===== src/rtl/rx_core_cfg_ctrl.sv =====
// Configuration sequencer: shadows rx_core tuning words and applies them atomically
// behind a mute/settle window. Define RX_CFG_MUTE_EN to enable the MUTE phase and dac_mute.
module rx_core_cfg_ctrl #(
  parameter int unsigned MUTE_CYCLES   = 16,
  parameter int unsigned SETTLE_CYCLES = 256
) (
  input  logic        clock,
  input  logic        reset,
  input  logic        cfg_valid,
  output logic        cfg_ready,
  input  logic [2:0]  cfg_addr,
  input  logic [15:0] cfg_data,
  input  logic        commit,
  output logic [15:0] ddc_phase_inc,
  output logic [15:0] demix_phase_inc,
  output logic [15:0] duc_phase_inc,
  output logic [15:0] lpf1_gain,
  output logic [15:0] lpf2_gain,
  output logic [15:0] lpf3_gain,
  output logic [15:0] lpf4_gain,
  output logic        dac_mute,
  output logic        busy,
  output logic        cfg_done,
  output logic [7:0]  commit_count
);

  localparam logic [15:0] MuteLoad   = 16'(MUTE_CYCLES - 1);
  localparam logic [15:0] SettleLoad = 16'(SETTLE_CYCLES - 1);

  typedef enum logic [1:0] {StIdle, StMute, StApply, StSettle} state_e;

  state_e      state_q, state_d;
  logic [15:0] cnt_q, cnt_d;
  logic        pending_q, pending_d;
  logic        done_d;
  logic        cfg_ready_q, busy_q, mute_q, done_q;
  logic [7:0]  count_q;
  logic [15:0] shadow_q [7];
  logic [15:0] active_q [7];
  logic        wr_en;

  assign wr_en = cfg_valid && cfg_ready_q;

  always_comb begin
    state_d   = state_q;
    cnt_d     = cnt_q;
    pending_d = pending_q;
    case (state_q)
      StIdle: begin
        if (commit || pending_q) begin
          pending_d = 1'b0;
`ifdef RX_CFG_MUTE_EN
          state_d   = StMute;
          cnt_d     = MuteLoad;
`else
          state_d   = StApply;
`endif
        end
      end
      StMute: begin
        if (commit) pending_d = 1'b1;
        if (cnt_q == 16'd0) state_d = StApply;
        else                cnt_d   = cnt_q - 16'd1;
      end
      StApply: begin
        if (commit) pending_d = 1'b1;
        state_d = StSettle;
        cnt_d   = SettleLoad;
      end
      StSettle: begin
        if (commit) pending_d = 1'b1;
        if (cnt_q == 16'd0) state_d = StIdle;
        else                cnt_d   = cnt_q - 16'd1;
      end
      default: state_d = StIdle;
    endcase
    // Flag the final SETTLE cycle one edge early so cfg_done can be a registered output.
    done_d = (state_d == StSettle) && (cnt_d == 16'd0);
  end

  always_ff @(posedge clock or posedge reset) begin
    if (reset) begin
      state_q     <= StIdle;
      cnt_q       <= '0;
      pending_q   <= 1'b0;
      cfg_ready_q <= 1'b1;
      busy_q      <= 1'b0;
      mute_q      <= 1'b0;
      done_q      <= 1'b0;
      count_q     <= '0;
    end else begin
      state_q     <= state_d;
      cnt_q       <= cnt_d;
      pending_q   <= pending_d;
      cfg_ready_q <= (state_d != StApply);
      busy_q      <= (state_d != StIdle);
`ifdef RX_CFG_MUTE_EN
      mute_q      <= (state_d != StIdle);
`else
      mute_q      <= 1'b0;
`endif
      done_q      <= done_d;
      if (done_d) count_q <= count_q + 8'd1;
    end
  end

  always_ff @(posedge clock or posedge reset) begin
    if (reset) begin
      shadow_q <= '{default: '0};
      active_q <= '{default: '0};
    end else begin
      for (int i = 0; i < 7; i++) begin
        if (wr_en && (cfg_addr == 3'(i))) shadow_q[i] <= cfg_data;
      end
      if (state_q == StApply) active_q <= shadow_q;
    end
  end

  assign cfg_ready       = cfg_ready_q;
  assign busy            = busy_q;
  assign dac_mute        = mute_q;
  assign cfg_done        = done_q;
  assign commit_count    = count_q;
  assign ddc_phase_inc   = active_q[0];
  assign demix_phase_inc = active_q[1];
  assign duc_phase_inc   = active_q[2];
  assign lpf1_gain       = active_q[3];
  assign lpf2_gain       = active_q[4];
  assign lpf3_gain       = active_q[5];
  assign lpf4_gain       = active_q[6];

endmodule

===== config.mk =====
export PLATFORM = ihp-sg13g2
export DESIGN_NAME = rx_core_cfg_ctrl
export DESIGN_NICKNAME = d
export VERILOG_FILES = /design/src/rtl/rx_core_cfg_ctrl.sv
export SDC_FILE = /design/constraint.sdc
export NUM_CORES = 1
export LEC_CHECK = 0
export BUFFER_PORTS_ARGS = -buffer_cell sg13g2_buf_4
export CORE_ASPECT_RATIO = 0.5
export CORE_MARGIN = 30
export CORE_UTILIZATION = 52
export CTS_BUF_LIST = sg13g2_buf_8
export DETAILED_ROUTE_END_ITERATION = 7
export PLACE_DENSITY = 0.79
export RECOVER_POWER = 25
export SETUP_SLACK_MARGIN = 0.05
export SLEW_MARGIN = 20
export SYNTH_ARGS = -nofsm -noshare
export SYNTH_HDL_FRONTEND = slang
export SYNTH_SLANG_ARGS = --single-unit

===== constraint.sdc =====
create_clock -name clock -period 4.55 [get_ports clock]
set_input_delay 0.455 -clock clock [delete_from_list [all_inputs] [get_ports clock]]
set_output_delay 0.455 -clock clock [all_outputs]
set_load 0.005 [all_outputs]

Word-level counts from Yosys, hierarchy flattened
Cells that the tools add are included.
Widths: inputs -> output; s select.

operators by class
  add/sub/neg operators = 2
  equality and inequality tests = 13
  mux-type cells = 9
  reduce and logical (&&, ||, !) cells = 18

operators by type and width
  kind                   count
  $logic_not 16->1       2
  $pmux 16 s2            1
  $mux 16                1
  $sub 16x1->16 const B  1
  $eq 3x3->1 const B     3
  $logic_and 1x1->1      9
  $add 8x1->8 const B    1
  $pmux 2 s4             1
  $eq 2x2->1 const B     3
  $eq 3x2->1 const B     2
  $mux 2                 3
  $ne 2x2->1 const B     2
  $eq 3x1->1 const B     1
  $logic_not 3->1        1
  $reduce_or 3->1        1
  $eq 2x1->1 const B     1
  $logic_not 2->1        1
  $mux 1                 2
  $ne 2x1->1 const B     1
  $pmux 1 s2             1
  $reduce_and 2->1       1
  $reduce_bool 2->1      1
  $reduce_or 2->1        1
  $logic_or 1x1->1       1

storage, ports and cells
  bits in registers = 254
  bits of input ports = 23
  output and inout bits = 124
  logic and storage cells = 63

Logic depth before layout (Yosys ltp)
Gate-level depths: netlist (run 1).

  word-level depth = 5
  gate-level depth with buffers = 10
  mapped depth without buffers = 6

Worst setup path before layout (run 1)
Ideal clock, no wire load.

  path kind = input to register
  start = input cfg_valid
  end = register shadow_q[100] (netlist name)
  library setup time = 0.122 ns
  data arrival time = 1.349 ns
  required time = 4.428 ns
  setup slack = 3.079 ns
  cell stages on the path = 6
  path buffers = 2
  cells stage by stage = nor2b_1 > nand2b_1 > nor3_1 > buf_1 > buf_1 > mux2_1

between the ends
  word-level cells in the longest chain between the ends = 2

RTL lines
  element                         line  source
  start: declaration              9     input logic cfg_valid,
  $logic_and 1x1->1               42    assign wr_en = cfg_valid && cfg_ready_q;
  $logic_and 1x1->1               113   if (wr_en && (cfg_addr == 3'(i))) shadow_q[i] <= cfg_data;
  end signal: indexed assignment  113
  end: declaration                38    logic [15:0] shadow_q [7];

No other way between the ends.
A chain may end at the register's enable or synchronous reset.

Final worst setup path (run 1)
  start = register state_q[0]
  end = register active_q, in the netlist ddc_phase_inc[0]

between the ends
  word-level cells in the longest chain between the ends = 1

RTL lines
  element                   line  source
  start: declaration        32    state_e state_q, state_d;
  start signal: assignment  83    state_q <= StIdle;
  start signal: assignment  92    state_q <= state_d;
  $eq 2x2->1                115   if (state_q == StApply) active_q <= shadow_q;
  end signal: assignment    115
  end: declaration          39    logic [15:0] active_q [7];

No other way between the ends.

==> results.md, run 1 <==
- Synthesized area: 18800 µm²
- Synth cell types: 31
- Worst endpoint data arrival time: 2.18 ns
- Tap Cells: 0
- Post-CTS Setup Repair Bufs: 0
- Global-route wire length before repair: 50200 µm
- Leakage: 1020 nW
- Initial Util: 52.9%
- Reg2reg end: ddc_phase_inc[0]$_DFFE_PP0P_
- Area grow syn2layout: 16.6%
- Grt ovf: 0
- Run status: finished, final reports clean
- Worst VDD drop: 1900 µV
- Mapped Nets: 734
- Sequential cell area fraction in the yosys report: 66.3%
- ANT nets after route: 0
- DP Area: 20900 µm²
- Post-DP HPWL: 26300 µm
- Rows: 35
- Syn Inst Count: 711
- RD Place Congestion: 0.519
- Setup crit end: ddc_phase_inc[0]$_DFFE_PP0P_
- Share of layout cells above drive strength 1: 17.3%
- Skew final: 0.00504 ns
- Cell taking the most area after synthesis: dfrbpq_1
- Max-fanout violation count: 0
- Vias in the first global route: 6637
- Antenna violations before repair: 0
- RSZ-0062 raised after global routing: false
- First DRT Iteration DRCs: 245
- Relative slew slack: 73.2%
- Nets: 938
- Root buffer cell: buf_8
- Number of CTS-inserted buffers: 41
- Die width: 329 µm
- Final setup fails: 0
- Crit path launch: state_q[0]$_DFF_PP0_
- # diodes: 0
- Hold WC Path Type: reg2reg
- Pins Over Slew Limit: 0
- Post-synth top area share: 66.3%
- Routed wire length per instance: 37.1 µm
- #FFs+latches synth: 254
- Final wirelength: 33900 µm
- Setup tns final: 0 ns
- CTS Hold Buffers Added: 0
- Core ar.: 35500 µm²
- Crit path kind: reg2reg
- Max FO, Critical Path: 8
- CTS H-tree depth: 3
- Drt first pass iters: 4
- TritonCTS clock tree: built
- R2R Path Start: state_q[0]$_DFF_PP0_
- Ports: 147
- IO Port Bufs: 145
- Worst setup SP type: flop
- Post-synthesis area per instance: 26.4 µm²
- Synth area leaders: dfrbpq_1 66%, mux2_1 22%, buf_1 2.0%
- FMAX: 0.494 GHz
- Crit. End Element: flop
- Gr usage total: 6.76%
- Worst-skew pair later-pin latency: 0.27 ns
- Via count: 5991
- Final hold violations: 0
- Clock Sinks: 254
- Clock Tree Buf Depth: 3
- Die Height: 194 µm
- Maxcap violations: 0
- Power Density: 219 nW/µm²
- Post-route cell area: 21900 µm²
- Vias per inst: 6.55
- Period Utilization, post-route: 44.5%
- Ys Warns: 1
- Tmin final: 2.02 ns
- # resized after CTS: 0
- Clk pin slew, worst setup/hold paths: 0.03 ns
- Die area: 63900 µm²
- R2R cell count: 7
- DRC: 0
- Worst-Margin Slew: 0.672 ns
- Pin count of the biggest net entering global routing: 9
- R2R setup slack: 2.53 ns
- Required time worst endpoint: 4.70 ns
-- critical path, cell delays in order, from the launching register on --
cell and delay [ns]:
dfrbpq_1 0.25, nand2b_1 0.22, buf_1 0.25, buf_1 0.23, buf_1 0.24, buf_1 0.24
buf_1 0.25, mux2_1 0.21
-- area by class of cell --
| class | instances | area (µm²) |
|---|---|---|
| Fill cell | 1620 | 13600 |
| Sequential cell | 254 | 12400 |
| Multi-Input combinational cell | 381 | 5720 |
| Timing Repair Buffer | 225 | 2680 |
| Clock buffer | 41 | 967 |
| Inverter | 11 | 59.9 |
| Clock inverter | 1 | 7.26 |
| Tie cell | 1 | 7.26 |
-- cell usage after synthesis (all sizes together) --
cell type,count
nand4,5
nand2b,9
a21o,3
a21oi,8
tielo,1
buf,64
inv,11
nand3b,1
xor2,9
nand3,6
and4,2
nor3,12
nor4,12
nand2,13
or2,6
dfrbpq,254
or3,1
a22oi,5
o21ai,23
nor2,20
or4,7
nor2b,4
a221oi,1
mux2,227
xnor2,1
and2,6
-- routing by layer --
metal,track usage (%),wire length (µm)
Metal2,18.3,20500
Metal4,0.0205,350
Metal5,0,0
Metal3,9.69,13100
-- through the flow --
stage	setup WS [ns]	instances	power (mW)	hold slack, ns	utilization [%]
after floorplan	1.72	711	3.54	0.255	-
after global placement	2.65	872	3.62	0.269	58.9
after CTS	2.51	914	4.81	0.287	61.7
after global routing	2.35	914	4.91	0.302	61.7
after detailed placement	2.51	872	3.64	0.276	58.9
final	2.53	914	4.79	0.282	61.7
-- sequential cells by signal, indices dropped and copies added, names as in the netlist, 2 cells and up --
| signal | cells |
|---|---|
| cnt_q | 16 |
| commit_count | 8 |
| ddc_phase_inc | 16 |
| demix_phase_inc | 16 |
| duc_phase_inc | 16 |
| lpf1_gain | 16 |
| lpf2_gain | 16 |
| lpf3_gain | 16 |
| lpf4_gain | 16 |
| shadow_q | 112 |
| state_q | 2 |
-- cells by family (layout without fill, tap and decap cells) --
logic type | after synthesis | in the layout | synth area share [%]
compound gates | 40 | 40 | 2.07
xor+xnor | 10 | 10 | 0.773
buf+inv | 75 | 278 | 3.20
flops | 254 | 254 | 66.3
mux | 227 | 227 | 21.9
other cells | 1 | 1 | 0.0387
simple gates | 104 | 104 | 5.71
-- cells in the final DEF, fill, tap and decap left out, drive strengths merged --
| cell type | n |
|---|---|
| xnor2 | 1 |
| nand3 | 6 |
| inv | 12 |
| nor2 | 20 |
| dfrbpq | 254 |
| mux2 | 227 |
| o21ai | 23 |
| xor2 | 9 |
| or2 | 6 |
| or4 | 7 |
| nand3b | 1 |
| nor4 | 12 |
| buf | 228 |
| and4 | 2 |
| tielo | 1 |
| a221oi | 1 |
| a22oi | 5 |
| nand2 | 13 |
| nor2b | 4 |
| or3 | 1 |
| nand4 | 5 |
| nor3 | 12 |
| and2 | 6 |
| a21o | 3 |
| a21oi | 8 |
| nand2b | 9 |
| dlygate4sd2 | 38 |
-- worst min-delay path by stage --
stage                                 from                           to  slack (ns)  cells past startpoint
2_1_floorplan          cnt_q[15]$_DFF_PP0_          cnt_q[15]$_DFF_PP0_        0.25                      2
3_3_place_gp           cnt_q[15]$_DFF_PP0_          cnt_q[15]$_DFF_PP0_        0.27                      2
6_report       commit_count[7]$_DFFE_PP0P_  commit_count[7]$_DFFE_PP0P_        0.28                      1
4_1_cts                cnt_q[15]$_DFF_PP0_          cnt_q[15]$_DFF_PP0_        0.29                      2
5_1_grt        commit_count[7]$_DFFE_PP0P_  commit_count[7]$_DFFE_PP0P_        0.30                      1
3_5_place_dp           cnt_q[15]$_DFF_PP0_          cnt_q[15]$_DFF_PP0_        0.28                      2
-- where the power goes --
group,internal (mW),switching (mW)
combinational,0.137,0.0821
sequential,3.29,0.0923
clock,0.666,0.523
total,4.09,0.697
Note: power is estimated with default switching activity, not from simulation.
==> run 2: changes to the inputs <==
clock period = 1.7 ns   (was 4.55 ns; I/O delays follow)
==> run 2 against run 1 <==
Net effect:
- cell area up 1.4%
- critical path depth did not move
- setup slack got worse by 2.4 ns
- sequential power rose to 2.7 times the previous value
- register-to-register slack got worse by 2.4 ns
- global-route usage up 0.13 points
- maximum frequency increased by 29%
- sequential share of layout area shrank 0.79 points
- clock skew grew 0.00096 ns
- routed wire length is 2.0% higher
==> results.md, run 2 (same netlist as run 1, synthesis figures left out) <==
- Tap Cells: 0 (unchanged)
- Nets: 968 (was 938)
- R2R cell count: 7 (unchanged)
- Setup tns final: 0 ns (unchanged)
- Tmin final: 1.57 ns (was 2.02 ns)
- Crit path kind: reg2reg (unchanged)
- # diodes: 0 (unchanged)
- Share of layout cells above drive strength 1: 22.6% (was 17.3%)
- Via count: 6170 (was 5991)
- Die Height: 194 µm (unchanged)
- Worst-skew pair later-pin latency: 0.27 ns (about the same)
- R2R setup slack: 0.13 ns (was 2.53 ns)
- Power consumption: 12.8 mW (was 4.79 mW)
- Worst endpoint data arrival time: 1.72 ns (was 2.18 ns)
- GR Util Metal4: 0.0887% (was 0.0205%)
- Most frequent cells in the layout: 254 x dfrbpq_1, 226 x mux2_1, 146 x buf_4 (was 254 x dfrbpq_1, 227 x mux2_1, 106 x buf_4)
- Final wirelength: 34500 µm (was 33900 µm)
- Fillers: 1583 (was 1620)
- FMAX: 0.636 GHz (was 0.494 GHz)
- Worst-Margin Slew: 0.389 ns (was 0.672 ns)
- Pins Over Slew Limit: 0 (unchanged)
- Maxcap violations: 0 (unchanged)
- Leakage: 1010 nW (was 1020 nW)
- Worst VDD drop: 8500 µV (was 1900 µV)
- Required time worst endpoint: 1.85 ns (was 4.70 ns)
- Area grow syn2layout: 18.2% (was 16.6%)
- RSZ-0062 raised after global routing: false (unchanged)
- Metal3 usage: 9.84% (was 9.69%)
- Max-fanout violation count: 0 (unchanged)
- Rows: 35 (unchanged)
- Period Utilization, post-route: 92.5% (was 44.5%)
- Die area: 63900 µm² (unchanged)
- Vias in the first global route: 6719 (was 6637)
- Relative slew slack: 84.5% (was 73.2%)
- CTS Hold Buffers Added: 0 (unchanged)
- Initial Util: 52.9% (unchanged)
- Hold_sp: cfg_data[15] (was commit_count[7]$_DFFE_PP0P_)
- RD Place Congestion: 0.511 (was 0.519)
- Hold endpoint: shadow_q[15]$_DFFE_PP0P_ (was commit_count[7]$_DFFE_PP0P_)
- Largest register FFs: 112 (unchanged)
- Post-DP HPWL: 26700 µm (was 26300 µm)
- ANT nets after route: 0 (unchanged)
- DRC: 0 (unchanged)
- Global routing's busiest layer: Metal2 (unchanged)
- Layout Utilization: 62.5% (was 61.7%)
- Top reg by flops: shadow_q (unchanged)
- Multi-input gate area: 5730 µm² (was 5720 µm²)
- Gr usage total: 6.89% (was 6.76%)
- Register area: 12400 µm² (unchanged)
- Skew final: 0.00600 ns (was 0.00504 ns)
- Power Density: 577 nW/µm² (was 219 nW/µm²)
- IO Port Bufs: 145 (unchanged)
- Global-route wire length before repair: 51300 µm (was 50200 µm)
- Grt Metal2 use: 18.7% (was 18.3%)
- Pin count of the biggest net entering global routing: 9 (unchanged)
- Drt first pass iters: 4 (unchanged)
- TritonCTS clock tree: built (unchanged)
- Antenna violations before repair: 0 (unchanged)
- Final hold violations: 0 (unchanged)
- Root buffer cell: buf_8 (unchanged)
- Clk pin slew, worst setup/hold paths: 0.03 ns (about the same)
- Max FO, Critical Path: 8 (unchanged)
- Crit. End Element: flop (unchanged)
- Number of CTS-inserted buffers: 41 (unchanged)
- Grt ovf: 0 (unchanged)
- Reg2reg end: commit_count[3]$_DFFE_PP0P_ (was ddc_phase_inc[0]$_DFFE_PP0P_)
- First DRT Iteration DRCs: 269 (was 245)
- Final setup fails: 0 (unchanged)
- WHS Path Cells: 2 (was 1)
- Vias per inst: 6.54 (was 6.55)
- Hold WC Path Type: in2reg (was reg2reg)
- Worst setup SP type: flop (unchanged)
- Routed wire length per instance: 36.6 µm (was 37.1 µm)
- Run status: finished, final reports clean (unchanged)
- CTS H-tree depth: 3 (unchanged)
- Die width: 329 µm (unchanged)
- Core ar.: 35500 µm² (unchanged)
- Clock Tree Buf Depth: 3 (unchanged)
- Most common cell after layout, fill and taps aside: dfrbpq_1 (unchanged)
- R2R Path Start: cnt_q[1]$_DFF_PP0_ (was state_q[0]$_DFF_PP0_)
- Ports: 147 (unchanged)
- Clock Sinks: 254 (unchanged)
[run 2: cell count changes in the layout (fill, tap and decap cells not counted)]
cell / before / now
buf_4: 106 / 146
dlygate4sd2_1: 38 / 1
buf_1: 81 / 94
buf_2: 0 / 11
buf_8: 41 / 44
mux2_1: 227 / 226
mux2_2: 0 / 1
[run 2: final cells by class]
class | count | area share, %
clock buffer | 41 | 4.36
clock inverter | 1 | 0.0327
inverter | 11 | 0.270
multi-input combinational | 381 | 25.8
sequential | 254 | 56.1
tie | 1 | 0.0327
timing repair buffer | 255 | 13.5
[run 2: power breakdown]
| group | internal (mW) | switching, mW | total, mW |
|---|---|---|---|
| logic | 0.376 | 0.226 | 0.602 |
| clock network | 1.78 | 1.39 | 3.17 |
| registers | 8.81 | 0.224 | 9.03 |
| total | 11.0 | 1.84 | 12.8 |
[run 2: how the worst max path moves through the flow]
stage                                             end  cells past startpoint                from  slack, ns
after detailed placement  commit_count[4]$_DFFE_PP0P_                      7  cnt_q[1]$_DFF_PP0_       0.09
after global placement    commit_count[7]$_DFFE_PP0P_                      7  cnt_q[1]$_DFF_PP0_       0.15
after global routing      commit_count[4]$_DFFE_PP0P_                      7  cnt_q[1]$_DFF_PP0_       0.06
after floorplan                        busy$_DFF_PP0_                      1               reset       0.21
final                     commit_count[3]$_DFFE_PP0P_                      7  cnt_q[1]$_DFF_PP0_       0.13
after CTS                 commit_count[4]$_DFFE_PP0P_                      7  cnt_q[1]$_DFF_PP0_       0.08
[run 2: layer usage]
layer / part of all wire [%] / wire length [µm]
Metal2: 59 / 20400
Metal3: 39 / 13400
Metal4: 2.2 / 764
Metal5: 0.12 / 40
[run 2: worst max-delay path: stages, from the launching register on]
cell	delay, ns
dfrbpq_1	0.22
or4_1	0.32
or4_1	0.23
xor2_1	0.14
nand3_1	0.11
buf_4	0.14
nor4_2	0.16
xor2_1	0.13
[run 2: per-stage QoR]
step	hold WS, ns	worst slack [ns]	cell area (µm²)	cells
2_1_floorplan	0.255	0.206	18800	711
3_3_place_gp	0.270	0.148	21200	901
3_5_place_dp	0.272	0.0867	21200	901
4_1_cts	0.105	0.0771	22200	943
5_1_grt	0.100	0.0604	22200	944
6_report	0.128	0.128	22200	944
[run 2: repair_timing]
item	4_1_cts	5_1_grt
endpoints found under the setup margin	0	8
setup buffers	0	1
gates resized for setup	0	4
==> run 3: changes to the inputs <==
CORE_UTILIZATION = 53   (was 52)
PLACE_DENSITY = 0.77   (was 0.79)
clock period = 1.9 ns   (was 1.7 ns; I/O delays follow)
==> run 3 against run 2 <==
Net effect:
- via count fell by 0.99%
- register-to-register slack better by 0.04 ns
- cell area fell by 0.25%
- clock power fell by 8.8%
- sequential power fell by 11%
- sequential share of layout area up 0.14 points
- maximum frequency down 9.2%
- die area fell by 1.4%
- largest cell class unchanged
- non-clock buffer count shrank 9
- global-route usage grew 0.075 points
==> results.md, run 3 (same netlist as run 1, synthesis figures left out) <==
- Fillers: 1566 (was 1583)
- Number of CTS-inserted buffers: 41 (unchanged)
- Skew final: 0.0121 ns (was 0.00600 ns)
- Place WS: 0.196 ns (was 0.0867 ns)
- Gr usage total: 6.97% (was 6.89%)
- Via count: 6109 (was 6170)
- Core ar.: 35200 µm² (was 35500 µm²)
- Final hold violations: 0 (unchanged)
- Period Utilization, post-route: 91.1% (was 92.5%)
- Post-DP HPWL: 26100 µm (was 26700 µm)
- Largest register FFs: 112 (unchanged)
- DP Area: 21200 µm² (about the same)
- Routed wire length per instance: 36.5 µm (was 36.6 µm)
- Worst endpoint data arrival time: 1.88 ns (was 1.72 ns)
- Worst setup margin: 0.169 ns (was 0.128 ns)
- Max-fanout violation count: 0 (unchanged)
- Hold endpoint: shadow_q[63]$_DFFE_PP0P_ (was shadow_q[15]$_DFFE_PP0P_)
- Required time worst endpoint: 2.04 ns (was 1.85 ns)
- IO Port Bufs: 145 (unchanged)
- Worst VDD drop: 4980 µV (was 8500 µV)
- First DRT Iteration DRCs: 250 (was 269)
- Most common cell after layout, fill and taps aside: dfrbpq_1 (unchanged)
- Leakage: 999 nW (was 1010 nW)
- Nets: 959 (was 968)
- Worst-Margin Slew: 0.509 ns (was 0.389 ns)
- Pin count of the biggest net entering global routing: 9 (unchanged)
- R2R setup slack: 0.17 ns (was 0.13 ns)
- DRC: 0 (unchanged)
- Final setup fails: 0 (unchanged)
- Post-Layout Cell Count: 935 (was 944)
- Top reg by flops: shadow_q (unchanged)
- Global-route wire length before repair: 51300 µm (about the same)
- Tap Cells: 0 (unchanged)
- Clock Sinks: 254 (unchanged)
- Vias in the first global route: 6758 (was 6719)
- Relative slew slack: 79.7% (was 84.5%)
- FMAX: 0.578 GHz (was 0.636 GHz)
- Power Density: 520 nW/µm² (was 577 nW/µm²)
- Tmin final: 1.73 ns (was 1.57 ns)
- Drt first pass iters: 4 (unchanged)
- Hold WC Path Type: in2reg (unchanged)
- R2R cell count: 7 (unchanged)
- Run status: finished, final reports clean (unchanged)
- Crit. End Element: flop (unchanged)
- Crit path kind: reg2reg (unchanged)
- Layout Utilization: 62.9% (was 62.5%)
- Area grow syn2layout: 17.9% (was 18.2%)
- Ports: 147 (unchanged)
- Inst Count DP: 893 (was 901)
- Clock Tree Buf Depth: 3 (unchanged)
- Reg2reg end: commit_count[4]$_DFFE_PP0P_ (was commit_count[3]$_DFFE_PP0P_)
- CTS H-tree depth: 3 (unchanged)
- Post-CTS Setup Repair Bufs: 0 (unchanged)
- Vias per inst: 6.53 (was 6.54)
- Die width: 326 µm (was 329 µm)
- Clk pin slew, worst setup/hold paths: 0.03 ns (about the same)
- Die Height: 193 µm (was 194 µm)
- Root buffer cell: buf_8 (unchanged)
- Post-route cell area: 22100 µm² (was 22200 µm²)
- CTS Hold Buffers Added: 0 (unchanged)
- Fin Hold WS: 0.138 ns (was 0.128 ns)
- # diodes: 0 (unchanged)
- Final wirelength: 34100 µm (was 34500 µm)
- Grt ovf: 0 (unchanged)
- Maxcap violations: 0 (unchanged)
- Power consumption: 11.5 mW (was 12.8 mW)
- Worst setup SP type: flop (unchanged)
- R2R Path Start: cnt_q[1]$_DFF_PP0_ (unchanged)
- Rows: 35 (unchanged)
- Antenna violations before repair: 0 (unchanged)
- # resized after CTS: 0 (unchanged)
- Hold_sp: cfg_data[15] (unchanged)
- Worst-skew pair later-pin latency: 0.27 ns (about the same)
- Setup tns final: 0 ns (unchanged)
- ANT nets after route: 0 (unchanged)
- RD Place Congestion: 0.527 (was 0.511)
- Pins Over Slew Limit: 0 (unchanged)
- RSZ-0062 raised after global routing: false (unchanged)
- Die area: 63000 µm² (was 63900 µm²)
- Most frequent cells in the layout: 254 x dfrbpq_1, 227 x mux2_1, 145 x buf_4 (was 254 x dfrbpq_1, 226 x mux2_1, 146 x buf_4)
- Max FO, Critical Path: 8 (unchanged)
- TritonCTS clock tree: built (unchanged)
- Initial Util: 53.4% (was 52.9%)
- Share of layout cells above drive strength 1: 21.9% (was 22.6%)
- WHS Path Cells: 2 (unchanged)
## run 3: cell count changes in the layout (fill, tap and decap cells not counted)
cell    previous run  this run
buf_1             94        92
mux2_2             1         0
buf_2             11         3
buf_4            146       145
buf_8             44        46
mux2_1           226       227
## run 3: critical path, stage by stage, from the launching register on
cell	delay, ns
dfrbpq_1	0.23
or4_1	0.33
or2_1	0.22
nor3_2	0.21
o21ai_1	0.09
buf_1	0.20
nor4_2	0.20
xor2_1	0.13
## run 3: layout make-up
| type | count | area, µm² | area share, % |
|---|---|---|---|
| clock buffer | 41 | 967 | 4.37 |
| clock inverter | 1 | 7.26 | 0.0328 |
| timing repair buffer | 246 | 2930 | 13.2 |
| inverter | 11 | 59.9 | 0.270 |
| multi-input combinational | 381 | 5720 | 25.9 |
| tie | 1 | 7.26 | 0.0328 |
| sequential | 254 | 12400 | 56.2 |
## run 3: metal layers
metal | global-route usage, % | share of wire, % | vias up | wire, µm
Metal5 | 0 | 0 | - | 0
Metal4 | 0 | 1.0 | 0 | 349
Metal3 | 10.7 | 41 | 81 | 14100
Metal2 | 18.1 | 58 | 2891 | 19700
Metal1 | - | - | 3137 | -
## run 3: worst max path at each step
| stage | start | end |
|---|---|---|
| 2_1_floorplan | reset | busy$_DFF_PP0_ |
| 3_3_place_gp | cnt_q[1]$_DFF_PP0_ | commit_count[7]$_DFFE_PP0P_ |
| 5_1_grt | cnt_q[1]$_DFF_PP0_ | commit_count[4]$_DFFE_PP0P_ |
| 6_report | cnt_q[1]$_DFF_PP0_ | commit_count[4]$_DFFE_PP0P_ |
| 4_1_cts | cnt_q[1]$_DFF_PP0_ | commit_count[4]$_DFFE_PP0P_ |
| 3_5_place_dp | cnt_q[1]$_DFF_PP0_ | commit_count[5]$_DFFE_PP0P_ |
## run 3: where the power goes
part | internal [mW] | switching (mW) | total, mW
registers | 7.88 | 0.200 | 8.08
logic | 0.339 | 0.196 | 0.535
clock network | 1.60 | 1.29 | 2.89
